$ cat src/rtl/uart_tx_buffered.sv
// Buffered 8-bit UART transmitter: byte FIFO feeding an 8N1 (optionally even-parity)
// serial framer with a registered, glitch-free line output.
module uart_tx_buffered #(
  parameter int CLKS_PER_BIT = 868,
  parameter int FIFO_DEPTH   = 8,
  parameter bit PARITY_EN    = 1'b0
) (
  input  logic       CLK,
  input  logic       RST,
  input  logic [7:0] wr_data,
  input  logic       wr_en,
  output logic       full,
  output logic       empty,
  output logic       overflow,
  output logic       busy,
  output logic       sig_out
);

  localparam int PTR_W = $clog2(FIFO_DEPTH);
  localparam int CNT_W = (CLKS_PER_BIT > 1) ? $clog2(CLKS_PER_BIT) : 1;
  localparam logic [CNT_W-1:0] BIT_LAST = CNT_W'(CLKS_PER_BIT - 1);
  localparam logic [PTR_W:0]   DEPTH    = (PTR_W + 1)'(FIFO_DEPTH);

  typedef enum logic [2:0] {IDLE, START, DATA, PARITY, STOP} state_e;

  // FIFO
  logic [7:0]       mem_q [FIFO_DEPTH];
  logic [PTR_W-1:0] wr_ptr_q, wr_ptr_d;
  logic [PTR_W-1:0] rd_ptr_q, rd_ptr_d;
  logic [PTR_W:0]   count_q, count_d;
  logic             overflow_q, overflow_d;
  logic             push, pop;
  logic [7:0]       head;

  // Framer
  state_e           state_q, state_d;
  logic [CNT_W-1:0] cnt_q, cnt_d;
  logic [2:0]       bit_idx_q, bit_idx_d;
  logic [7:0]       shift_q, shift_d;
  logic             parity_q, parity_d;
  logic             sig_q, sig_d;
  logic             bit_done;

  assign full     = (count_q == DEPTH);
  assign empty    = (count_q == '0);
  assign overflow = overflow_q;
  assign sig_out  = sig_q;
  assign head     = mem_q[rd_ptr_q];
  assign bit_done = (cnt_q == BIT_LAST);

  // full is taken from the pre-edge count, so a pop on the same edge never frees room for a write
  assign push = wr_en && !full;
  assign pop  = !empty && ((state_q == IDLE) || ((state_q == STOP) && bit_done));

  always_comb begin
    // NOTE: every combinational output gets a default first so no path can infer a latch.
    wr_ptr_d   = wr_ptr_q;
    rd_ptr_d   = rd_ptr_q;
    count_d    = count_q;
    overflow_d = overflow_q | (wr_en & full);
    if (push) wr_ptr_d = wr_ptr_q + PTR_W'(1);
    if (pop)  rd_ptr_d = rd_ptr_q + PTR_W'(1);
    case ({push, pop})
      2'b10:   count_d = count_q + (PTR_W + 1)'(1);
      2'b01:   count_d = count_q - (PTR_W + 1)'(1);
      default: count_d = count_q;
    endcase
  end

  always_ff @(posedge CLK or negedge RST) begin
    // NOTE: state uses non-blocking assignments so every register samples pre-edge values.
    if (!RST) begin
      wr_ptr_q   <= '0;
      rd_ptr_q   <= '0;
      count_q    <= '0;
      overflow_q <= 1'b0;
    end else begin
      wr_ptr_q   <= wr_ptr_d;
      rd_ptr_q   <= rd_ptr_d;
      count_q    <= count_d;
      overflow_q <= overflow_d;
    end
  end

  // NOTE: storage is deliberately not reset; the pointers and count alone decide what is valid.
  always_ff @(posedge CLK) begin
    if (push) mem_q[wr_ptr_q] <= wr_data;
  end

  // FSM: state register
  always_ff @(posedge CLK or negedge RST) begin
    if (!RST) state_q <= IDLE;
    else      state_q <= state_d;
  end

  // FSM: next state
  always_comb begin
    state_d = state_q;
    case (state_q)
      IDLE:    if (!empty) state_d = START;
      START:   if (bit_done) state_d = DATA;
      DATA:    if (bit_done && (bit_idx_q == 3'd7)) state_d = PARITY_EN ? PARITY : STOP;
      PARITY:  if (bit_done) state_d = STOP;
      STOP:    if (bit_done) state_d = empty ? IDLE : START;
      default: state_d = IDLE;
    endcase
  end

  // FSM: outputs; the line value is registered below, so it trails the state by one cycle
  always_comb begin
    sig_d = 1'b1;
    busy  = (state_q != IDLE);
    case (state_q)
      START:   sig_d = 1'b0;
      DATA:    sig_d = shift_q[0];
      PARITY:  sig_d = parity_q;
      default: sig_d = 1'b1;
    endcase
  end

  // Bit timing and data path; the period counter restarts on every transition and bit boundary
  always_comb begin
    cnt_d     = cnt_q + CNT_W'(1);
    bit_idx_d = bit_idx_q;
    shift_d   = shift_q;
    parity_d  = parity_q;
    if ((state_q == IDLE) || (state_d != state_q) || bit_done) cnt_d = '0;
    if (state_q != DATA)  bit_idx_d = '0;
    else if (bit_done)    bit_idx_d = bit_idx_q + 3'd1;
    if (pop) begin
      shift_d  = head;
      parity_d = ^head;
    end else if ((state_q == DATA) && bit_done) begin
      shift_d = {1'b0, shift_q[7:1]};
    end
  end

  always_ff @(posedge CLK or negedge RST) begin
    if (!RST) begin
      cnt_q     <= '0;
      bit_idx_q <= '0;
      shift_q   <= '0;
      parity_q  <= 1'b0;
      sig_q     <= 1'b1;
    end else begin
      cnt_q     <= cnt_d;
      bit_idx_q <= bit_idx_d;
      shift_q   <= shift_d;
      parity_q  <= parity_d;
      sig_q     <= sig_d;
    end
  end

endmodule
$ cat config.mk
export PLATFORM = asap7
export DESIGN_NAME = uart_tx_buffered
export DESIGN_NICKNAME = d
export VERILOG_FILES = /design/src/rtl/uart_tx_buffered.sv
export SDC_FILE = /design/constraint.sdc
export NUM_CORES = 1
export LEC_CHECK = 0
export BUFFER_PORTS_ARGS = -buffer_cell BUFx3_ASAP7_75t_R
export CAP_MARGIN = 30
export CORE_MARGIN = 2.5
export CORE_UTILIZATION = 57
export CORNER = WC
export CTS_BUF_LIST = BUFx4_ASAP7_75t_R BUFx8_ASAP7_75t_R
export DETAILED_ROUTE_END_ITERATION = 8
export GPL_ROUTABILITY_DRIVEN = 0
export GPL_TIMING_DRIVEN = 0
export PLACE_DENSITY_LB_ADDON = 0.2
export SLEW_MARGIN = 15
export SYNTH_ARGS = -nofsm -noshare
export SYNTH_HDL_FRONTEND = slang
export SYNTH_SLANG_ARGS = --single-unit
$ cat constraint.sdc
# times in ps, capacitances in fF
create_clock -name CLK -period 546 [get_ports CLK]
set_input_delay 81.9 -clock CLK [delete_from_list [all_inputs] [get_ports CLK]]
set_output_delay 81.9 -clock CLK [all_outputs]
set_load 1 [all_outputs]
### Word level (Yosys, flattened, before mapping)

Memories as Yosys holds them, arrays and structs flattened.
Cells that the tools add are included.

* bits in registers: 37
* logic and storage cells: 63
* output and inout bits: 5
* memories kept: 1
* RAM bits: 64

* mux-type cells: 16
* reduce and logical (&&, ||, !) cells: 17
* add/subtract/negate cells: 6
* eq/ne operators: 11
* bitwise gates (word level): 2

Memories
* mem_q: depth 8, bits a word 8, read ports 1, clocked after memory_dff 0, write ports 1, line 27 `logic [7:0] mem_q [FIFO_DEPTH];`

Operators with widths (count)
* 3-bit 2-to-1 mux: 7
* 8-bit 2-to-1 mux: 2
* 3-bit case mux with 5 select lines: 1
* 10-bit by 1-bit adder with 10-bit output, second input constant: 1
* 10-bit equality test, second input constant: 1
* 10-bit 2-to-1 mux: 1
* 3-bit by 1-bit adder with 3-bit output, second input constant: 3
* 4-bit case mux with 2 select lines: 1
* 8-bit parity: 1
* 3-bit by 2-bit equality test with 1-bit output, second input constant: 2
* 3-bit equality test, second input constant: 2
* 2-bit nonzero test: 3
* 1-bit logical AND: 5
* 4-bit by 1-bit adder with 4-bit output, second input constant: 1
* 4-bit equality test, second input constant: 1
* 4-bit zero test: 1
* 4-bit by 1-bit subtractor with 4-bit output, second input constant: 1
* 3-bit by 1-bit equality test with 1-bit output, second input constant: 1
* 3-bit zero test: 1
* 1-bit logical OR: 3
* 1-bit 2-to-1 mux: 3
* 3-bit by 2-bit != test with 1-bit output, second input constant: 1
* 3-bit != test: 1
* 1-bit case mux with 3 select lines: 1
* other kinds (6): 7

### Depth between registers and ports, before layout

Gate-level depths: netlist of the first run.

* depth after elaboration: 8
* mapped depth: 11
* mapped depth without buffers: 10

### Worst setup path after synthesis of the first run

OpenSTA, ideal clock, no wires.

* kind: register to register
* start: register cnt_q[4]
* end: register count_q[2]
* required time: 511.5 ps
* data arrival time: 514.5 ps
* path slack: -2.9 ps
* buffers on the path: 1
* stages on the path, launching flop included: 12
* setup time: 34.5 ps
* period minus slack after synthesis: 548.9 ps
* cells stage by stage: DFFASRHQNx1 -> AND4x1 -> NAND2x1 -> NOR2x1 -> NOR2x1 -> NOR3x1 -> BUFx2 -> AND2x2 -> FAx1 -> NOR2x1 -> AO21x1 -> XNOR2x2

* cells in the longest elaborated chain, start to end: 6
* elaborated cells on any way between the ends: 8

Ends and longest elaborated chain
* start: declaration: line 37 `logic [CNT_W-1:0] cnt_q, cnt_d;`
* start signal: assignment: line 146 `cnt_q <= cnt_d;`
* 10-bit equality test (*): line 49 `assign bit_done = (cnt_q == BIT_LAST);`
* 1-bit logical AND (*): line 53 `assign pop = !empty && ((state_q == IDLE) || ((state_q == STOP) && bit_done));`
* 1-bit logical OR (*): line 53
* 1-bit logical AND (*): line 53
* 2-bit by 1-bit equality test with 1-bit output or 2-bit equality test (tied branches): line 63 `case ({push, pop})`
* 4-bit case mux with 2 select lines or 2-bit nonzero test (tied branches)
* end signal: assignment: line 80 `count_q <= count_d;`
* end: declaration: line 30 `logic [PTR_W:0] count_q, count_d;`

Every way passes the cells marked *; elsewhere a longest branch is shown, timed or not.
A chain may end at the register's enable or synchronous reset.

### Worst setup path in the final report of the first run

* start: register rd_ptr_q[0]
* end: register parity_q

* cells in the longest elaborated chain, start to end: 2

Ends and longest elaborated chain
* start: declaration: line 29 `logic [PTR_W-1:0] rd_ptr_q, rd_ptr_d;`
* start signal: assignment: line 79 `rd_ptr_q <= rd_ptr_d;`
* memory read 8 x 8 bit
* 8-bit parity: line 132 `parity_d = ^head;`
* end signal: assignment: line 149 `parity_q <= parity_d;`
* end: declaration: line 40 `logic parity_q, parity_d;`

Every way passes these cells.

==> results of run 1 <==
==> metrics by stage <==
stage	cell area [µm²]	hold slack, ps
2_1_floorplan	72.07	39.06
3_3_place_gp	75.71	79.04
3_5_place_dp	75.71	80.25
4_1_cts	78.13	2.152
5_1_grt	78.97	1.248
6_report	78.97	2.718
==> repair_timing <==
item,4_1_cts,5_1_grt
cloned,0,2
hold endpoints to repair,0,1
pin swaps,1,11
setup buffers,11,4
hold buffers,0,1
resized for setup,1,6
endpoints found under the setup margin,2,2
==> worst min path at each step <==
stage | startpoint | endpoint | depth (start not counted)
after floorplan | RST | sig_out | 0
after global placement | shift_q[7] | shift_q[6] | 1
after detailed placement | shift_q[7] | shift_q[6] | 1
after CTS | RST | count_q[3] | 1
after global routing | RST | overflow | 1
final | RST | state_q[0] | 1
==> cell families (layout without fill, tap and decap cells) <==
family / after synthesis / count (layout)
buffers and inverters: 43 / 92
adders and majority gates: 1 / 1
AOI/OAI and AO/OA: 142 / 142
and+or+nand+nor: 194 / 194
other: 1 / 37
DFF: 101 / 101
xor gates and xnor gates: 20 / 20
==> flip-flops by register name (all words and copies together) (netlist names) <==
name,flops
wr_ptr_q,3
state_q,3
cnt_q,10
count_q,4
overflow,1
rd_ptr_q,3
mem_q,64
parity_q,1
sig_out,1
shift_q,8
bit_idx_q,3
==> power by group through the flow <==
| stage | sequential (mW) | combinational, mW | clock (mW) |
|---|---|---|---|
| after global placement | 0.325 | 0.236 | 0 |
| final | 0.320 | 0.241 | 0.0893 |
| after floorplan | 0.321 | 0.214 | 0 |
| after global routing | 0.324 | 0.253 | 0.0955 |
| after CTS | 0.320 | 0.240 | 0.0900 |
| after detailed placement | 0.326 | 0.239 | 0 |
==> per-layer routing <==
metal | track usage | wire, µm | up-vias
M3 | 0.1167 | 636 | 200
M4 | 0.01579 | 99 | 21
M5 | 0.01591 | 26 | 0
M6 | 0 | 0 | 0
M7 | 0 | 0 | -
M1 | - | - | 1799
M2 | 0.1316 | 505 | 2558
==> synth_stat cells (all sizes together) <==
| master | count |
|---|---|
| XOR2 | 6 |
| AND2 | 54 |
| INV | 14 |
| XNOR2 | 14 |
| OR4 | 1 |
| AOI21 | 6 |
| NOR2 | 68 |
| NAND2 | 18 |
| NAND3 | 1 |
| OA21 | 8 |
| AND4 | 6 |
| DFFHQN | 64 |
| AO21 | 105 |
| BUF | 29 |
| AOI211 | 2 |
| FA | 1 |
| OA211 | 8 |
| DFFASRHQN | 37 |
| OAI21 | 4 |
| TIEHI | 1 |
| AND3 | 17 |
| OR2 | 5 |
| OR3 | 21 |
| AO22 | 1 |
| NOR3 | 1 |
| OR5 | 2 |
| OA22 | 8 |
==> layout by cell type, fill, tap and decap left out, drive strengths merged, types with 2 or more instances in the layout <==
master | Yosys | layout
XOR2 | 6 | 6
OA211 | 8 | 8
DFFASRHQN | 37 | 37
AOI211 | 2 | 2
AND4 | 6 | 6
INV | 14 | 20
OA22 | 8 | 8
OA21 | 8 | 8
OR5 | 2 | 2
AND3 | 17 | 17
NOR2 | 68 | 68
AO21 | 105 | 105
AOI21 | 6 | 6
AND2 | 54 | 54
XNOR2 | 14 | 14
BUF | 29 | 72
TIEHI | 1 | 37
NAND2 | 18 | 18
OAI21 | 4 | 4
DFFHQN | 64 | 64
OR3 | 21 | 21
OR2 | 5 | 5
==> cell type report <==
cell class | instances | area, µm²
clock buffer | 10 | 1.094
multi-input combinational | 357 | 34.64
buffer | 29 | 2.814
tap | 80 | 2.333
tie | 37 | 1.618
fill | 653 | 40.59
sequential | 101 | 32.69
timing repair buffer | 33 | 2.668
inverter | 14 | 0.6415
clock inverter | 6 | 0.4666
==> impl_metrics.toml, run 1 <==
[outcome]
status = "finished, final reports clean"

[synth]
yosysTopAreaCellShare = 0.2648
yosysTopAreaCell = "DFFHQNx1"
yosysSeqAreaShare = 0.4638
ys_types = 32
synth_comb_area_leader = "simple AND/OR/NAND/NOR gates"
synth_compound_area_frac = 0.1951
avgSynthCellArea_um2 = 0.1404
synthAdderAreaFrac = 0.002896
synth-simple-area-share = 0.2451
ys_ff_latch = 101
netlist_instances = 502
synth_area_leaders = "DFFHQNx1 (26%), DFFASRHQNx1 (20%), AO21x1 (13%)"
synthXorXnorAreaFrac = 0.04675
yosysWarnings = 1
syn_area_um2 = 70.48

[setup_path]
crit_path_max_fanout = 10
critPathMostFrequentCell = "XNOR2x1"
critPathTopFamily = "compound AO/OA/AOI/OAI gates"
rrSetupSlack_ps = 7
path_cells = "BUFx6f -> BUFx12f -> AND2x2 -> AO21x1 -> OA22x2 -> OA211x2 -> XOR2x2 -> XNOR2x1 -> XNOR2x1 -> OA21x2"
worst-endpoint-arrival_ps = 607
critPathKind = "reg2reg"
path_depth = 10
timing.rr.end = "parity_q"
crit_path_start = "rd_ptr_q[0]"
crit_buf_inv = 2
cp_slowest_stage_delay_ps = 106
crit_path_end = "parity_q"
startpoint_type = "register"
r2r-start = "rd_ptr_q[0]"
required_ps = 614
crit_path_top_delay_cell = "DFFASRHQNx1"
reg2reg_depth = 10
end_kind = "register"

[placed_design]
dp.cells = 633
hpwl_um = 883.9
port_buffers = 15
post-place-ws_ps = -36.47

[pwr]
switchingPower_uw = 202.8
pwr-share-clk = 0.137
p_int_uw = 446.5
total_power_uw = 650.2
leakagePower_nw = 953.7
seqPwrFrac = 0.492
swShare = 0.3118
comb_power_share = 0.370
ir_drop_mv = 3.688
p_per_area_nw_per_um2 = 8234

[clock_tree]
clk_path_buf_depth = 2
clk_latency_ps = 98
clk_pin_slew_worst_paths_ps = 44
cts_root_buffer = "BUFx4"
clock_sinks = 101
h-tree-depth = 3
cts_tree = "built"
numCtsBuffers = 9

[timing]
period_minus_slack_ps = 539.0
maxSlewViolCount = 0
tns_ps = 0
hold_viol = 0
skew_ps = 8.234
tightestPinTransition_ps = 175.8
layout_setup_ws_ps = 6.992
relSlewSlack = 0.4505
period_share = 0.9872
setup_viol = 0
rsz0062_at_grt = "yes"
max_freq_mhz = 1855

[finish]
nets = 594
area_delta_synth_final_pct = 12.04
layout.cells.non_filler = 667
drive_gt1_frac = 0.3015
n_antenna_cell = 0
utilization = 0.6605

[floorplanning]
floorplan.die.width_um = 16.12
die_area_um2 = 259.8
start_util = 0.5895
ios = 16
rows = 40
die_y_um = 16.12
core-area_um2 = 119.6

[routing]
drt-vias-per-instance = 6.864
vias = 4578
drtAntennaViolNets = 0
drc = 0
drt-pass1-iter-count = 4
finalWirelength_mm = 1.268
routedWlPerCell_um = 1.901
drt_iter0_drc = 93

[global_routing]
grt_max_degree = 38
grt_pass1_wl_mm = 2.007
grt_usage = 0.05778
grt_overflow = 0
grt_pass1_vias = 4168

[min_path]
hold_class = "in2async"

[run]
maxCapViolCount = 0
Power figures use the tool's default switching activity.
==> run 2, diff against run 1 <==
GPL_TIMING_DRIVEN = not set   (was 0)
PLACE_DENSITY_LB_ADDON = 0.08   (was 0.2)
==> run 2 against run 1 <==
Against the previous run:
- maximum frequency increased by 1.6%
- via count decreased by 4.7%
- global-route usage is 0.14 points lower
- largest cell class unchanged
- highest routed layer unchanged
==> impl_metrics.toml, run 2 (same netlist as run 1, synthesis figures left out) <==
[outcome]
status = "finished, final reports clean"

[global_routing]
grt_max_degree = 38
grt_usage = 0.05641
grt_pass1_vias = 4030
grt_pass1_wl_mm = 1.957
grt_overflow = 0

[floorplanning]
core-area_um2 = 119.6
die_y_um = 16.12
ios = 16
die_area_um2 = 259.8
start_util = 0.5895
rows = 40
floorplan.die.width_um = 16.12

[setup_path]
crit_path_start = "rd_ptr_q[0]"
crit_path_max_fanout = 23
crit_path_end = "parity_q"
end_kind = "register"
cp_slowest_stage_delay_ps = 101
worst-endpoint-arrival_ps = 602
timing.rr.end = "parity_q"
critPathKind = "reg2reg"
reg2reg_depth = 10
rrSetupSlack_ps = 15
r2r-start = "rd_ptr_q[0]"
required_ps = 617
startpoint_type = "register"
critPathMostFrequentCell = "XNOR2x1"
crit_path_top_delay_cell = "DFFASRHQNx1"
path_cells = "BUFx6f -> INVx3 -> BUFx6f -> AO21x1 -> OA22x2 -> OA211x2 -> XNOR2x1 -> XNOR2x1 -> XNOR2x1 -> OA21x2"

[clock_tree]
cts_root_buffer = "BUFx4"
hold_buffers = 0
clk_pin_slew_worst_paths_ps = 45
cts_tree = "built"
clock_sinks = 101
postCtsSetupRepairBufs = 0
cts_resized = 0
numCtsBuffers = 9
clk_path_buf_depth = 2
clk_latency_ps = 98
h-tree-depth = 3

[timing]
layout_setup_ws_ps = 15.27
rsz0062_at_grt = "no"
relSlewSlack = 0.4790
setup_viol = 0
max_freq_mhz = 1884
hold_viol = 0
maxSlewViolCount = 0
period_share = 0.9720
skew_ps = 7.284
tns_ps = 0
period_minus_slack_ps = 530.7
tightestPinTransition_ps = 166.7

[routing]
vias = 4364
routedWlPerCell_um = 1.864
finalWirelength_mm = 1.193
drt-pass1-iter-count = 3
drt_iter0_drc = 131
drt-vias-per-instance = 6.819
drtAntennaViolNets = 0
drc = 0

[placed_design]
dp.cells = 623
hpwl_um = 835.2
post-place-ws_ps = 25.50
port_buffers = 15
place_area_um2 = 74.78

[finish]
reg_top3 = "mem_q (64), cnt_q (10), shift_q (8)"
n_antenna_cell = 0
layout.cells.non_filler = 640
nets = 567
area_delta_synth_final_pct = 9.019
drive_gt1_frac = 0.2661
final_common_cell = "AO21x1"
design_area_um2 = 76.84
largest_register_ffs = 64
regMostFlops = "mem_q"
layout_common_cells = "AO21x1 (105), NOR2x1 (68), DFFHQNx1 (64), AND2x2 (54)"

[min_path]
hold_class = "in2async"

[run]
maxCapViolCount = 0

[pwr]
p_per_area_nw_per_um2 = 8414
ir_drop_mv = 4.010
leakagePower_nw = 873.6
-- run 2: cell types whose count changed in the layout (fill, tap and decap cells not counted), moves of 2 or more --
| cell | change |
|---|---|
| CKINVDCx5p33 | +2 |
| BUFx3 | -5 |
| BUFx12f | -2 |
| BUFx4f | -2 |
| BUFx2 | -19 |
-- run 2: worst min path at each step --
stage	cells past startpoint	end	slack, ps
6_report	1	overflow	0.4
5_1_grt	1	overflow	0.5
4_1_cts	1	overflow	0.6
3_5_place_dp	1	shift_q[6]	82
3_3_place_gp	1	shift_q[6]	79
2_1_floorplan	0	sig_out	39
-- run 2: layout make-up --
class | count | area, µm²
fill | 651 | 42.72
multi-input combinational | 357 | 34.53
sequential | 101 | 32.69
timing repair buffer | 35 | 3.047
tap | 80 | 2.333
tie | 37 | 1.618
clock buffer | 10 | 1.021
clock inverter | 6 | 0.9623
inverter | 14 | 0.6415
-- run 2: per-stage QoR --
stage	power [mW]	hold slack, ps	util
floorplan	0.5352	39.06	-
global placement	0.5605	79.22	0.6255
CTS	0.6480	0.6491	0.6421
finish	0.6465	0.4297	0.6427
detailed placement	0.5621	81.91	0.6255
global route	0.6681	0.4638	0.6427
-- run 2: power breakdown --
group          switching (mW)  internal [mW]  leakage, nW
clock network          0.0593         0.0309         25.2
registers              0.0487          0.273          284
logic                  0.0953          0.138          564
total                   0.203          0.442          874
-- run 2: routing by layer --
| metal | share of wire | track usage | wire [µm] |
|---|---|---|---|
| M7 | 0 | 0 | 0 |
| M6 | 0 | 0 | 0 |
| M5 | 0.013 | 0.01000 | 15 |
| M4 | 0.073 | 0.02324 | 87 |
| M3 | 0.50 | 0.1131 | 596 |
| M2 | 0.41 | 0.1273 | 494 |
-- run 2: critical path: cells and delay by family (launching register included) --
| family | cells | cell delay [ps] |
|---|---|---|
| AO/OA/AOI/OAI | 4 | 141 |
| buffers and inverters | 3 | 140 |
| XOR/XNOR | 3 | 113 |
| flip-flops | 1 | 101 |
==> run 3, diff against run 2 <==
CORE_UTILIZATION = 66   (was 57)
clock period = 620 ps   (was 546 ps; I/O delays follow)
==> run 3 against run 2 <==
Against the previous run:
- core utilization rose by 9.2 points
- register-to-register slack better by 42 ps
- count of clock-buffer cells in the layout stayed put
- clock skew up 1.1 ps
- flip-flop and latch count unchanged
- largest power group unchanged
- highest routed layer unchanged
==> impl_metrics.toml, run 3 (same netlist as run 1, synthesis figures left out) <==
[outcome]
status = "finished, final reports clean"

[floorplanning]
floorplan.die.width_um = 15.33
start_util = 0.6876
core-area_um2 = 102.5
ios = 16
die_y_um = 15.33
rows = 37
die_area_um2 = 235.1

[routing]
drc = 0
drt-vias-per-instance = 7.120
finalWirelength_mm = 1.200
drtAntennaViolNets = 0
vias = 4457
drt-pass1-iter-count = 2
drt_iter0_drc = 86
routedWlPerCell_um = 1.917

[finish]
final_common_cell = "AO21x1"
multiInputGateArea_um2 = 34.53
reg_top3 = "mem_q (64), cnt_q (10), shift_q (8)"
fillers = 511
n_antenna_cell = 0
ff_latch_area_um2 = 32.69
design_area_um2 = 75.29
nets = 559
layout_common_cells = "AO21x1 (105), NOR2x1 (68), DFFHQNx1 (64), AND2x2 (54)"
area_delta_synth_final_pct = 6.826
drive_gt1_frac = 0.2536
regMostFlops = "mem_q"
largest_register_ffs = 64

[timing]
tightestPinTransition_ps = 237.5
maxSlewViolCount = 0
rsz0062_at_grt = "no"
relSlewSlack = 0.2579
setup_viol = 0
max_freq_mhz = 1777
skew_ps = 8.399
period_minus_slack_ps = 562.8
period_share = 0.9077
hold_viol = 0
tns_ps = 0

[run]
maxCapViolCount = 0

[setup_path]
required_ps = 689
startpoint_type = "register"
critPathKind = "reg2reg"
crit_path_max_fanout = 11
worst-endpoint-arrival_ps = 632
end_kind = "register"

[pwr]
p_int_uw = 387.4
pwr-share-clk = 0.132
ir_drop_mv = 3.984
leakagePower_nw = 843.6
p_per_area_nw_per_um2 = 7477
swShare = 0.3103
seqPwrFrac = 0.502
switchingPower_uw = 174.7
comb_power_share = 0.366

[placed_design]
port_buffers = 15
hpwl_um = 838.5
place_area_um2 = 73.86

[clock_tree]
cts_resized = 0
postCtsSetupRepairBufs = 0
h-tree-depth = 3
hold_buffers = 0
cts_tree = "built"
clk_latency_ps = 97
numCtsBuffers = 9
clk_path_buf_depth = 2
cts_root_buffer = "BUFx4"
clk_pin_slew_worst_paths_ps = 45
clock_sinks = 101

[global_routing]
grt_usage = 0.06397
grt_pass1_vias = 4031
grt_pass1_wl_mm = 1.963
grt_max_degree = 38
grt_overflow = 0

[min_path]
hold_class = "in2async"
-- run 3: cell count changes in the layout (fill, tap and decap cells not counted), sizes merged --
cell and change:
BUF -8, CKINVDC -2, INV +2
-- run 3: per-stage QoR --
step	power, mW	util	std cells	setup WS [ps]	hold WS [ps]
2_1_floorplan	0.4714	-	538	71.06	50.16
3_3_place_gp	0.4895	0.7206	610	74.48	79.01
3_5_place_dp	0.4929	0.7206	610	64.11	80.12
4_1_cts	0.5628	0.7346	626	58.93	14.70
5_1_grt	0.5813	0.7346	626	36.25	9.623
6_report	0.5629	0.7346	626	57.24	11.79
-- run 3: path summary, 6_finish.rpt --
kind | startpoint | end | slack, ps | depth (start not counted)
max in group asynchronous | RST | sig_out | 510 | 1
min | RST | rd_ptr_q[0] | 12 | 1
max reg2reg | cnt_q[0] | count_q[3] | 57 | 9
max | cnt_q[0] | count_q[3] | 57 | 9
min reg2reg | shift_q[7] | shift_q[6] | 79 | 1
min in group CLK | wr_en | overflow | 24 | 2
-- run 3: power groups by stage --
stage               clock network, mW  registers, mW  logic (mW)
finish                         0.0742          0.283       0.206
detailed placement                  0          0.288       0.205
CTS                            0.0744          0.282       0.206
floorplan                           0          0.283       0.189
global route                   0.0785          0.286       0.216
global placement                    0          0.287       0.202
-- run 3: layer usage --
| layer | routed length (µm) | global-route usage |
|---|---|---|
| M7 | 0 | 0 |
| M6 | 0 | 0 |
| M5 | 27 | 0.01227 |
| M4 | 123 | 0.02326 |
| M3 | 596 | 0.1256 |
| M2 | 453 | 0.1498 |
-- run 3: cell type report --
cell class	count	share of cell area
Multi-Input combinational cell	357	0.4586
Sequential cell	101	0.4342
Timing Repair Buffer	27	0.02963
Tap cell	74	0.02866
Tie cell	37	0.02149
Clock buffer	10	0.01356
Inverter	14	0.008521
Clock inverter	6	0.005422
-- run 3: worst max-delay path, cell delays in order (launching register included) --
cell and delay, ps:
DFFASRHQNx1 120, NOR2x1 31, NAND2x1 37, NOR2x1 45, NOR2x1 45, NOR3x1 44
BUFx2 56, OR5x1 77, OA21x2 31, XOR2x2 49
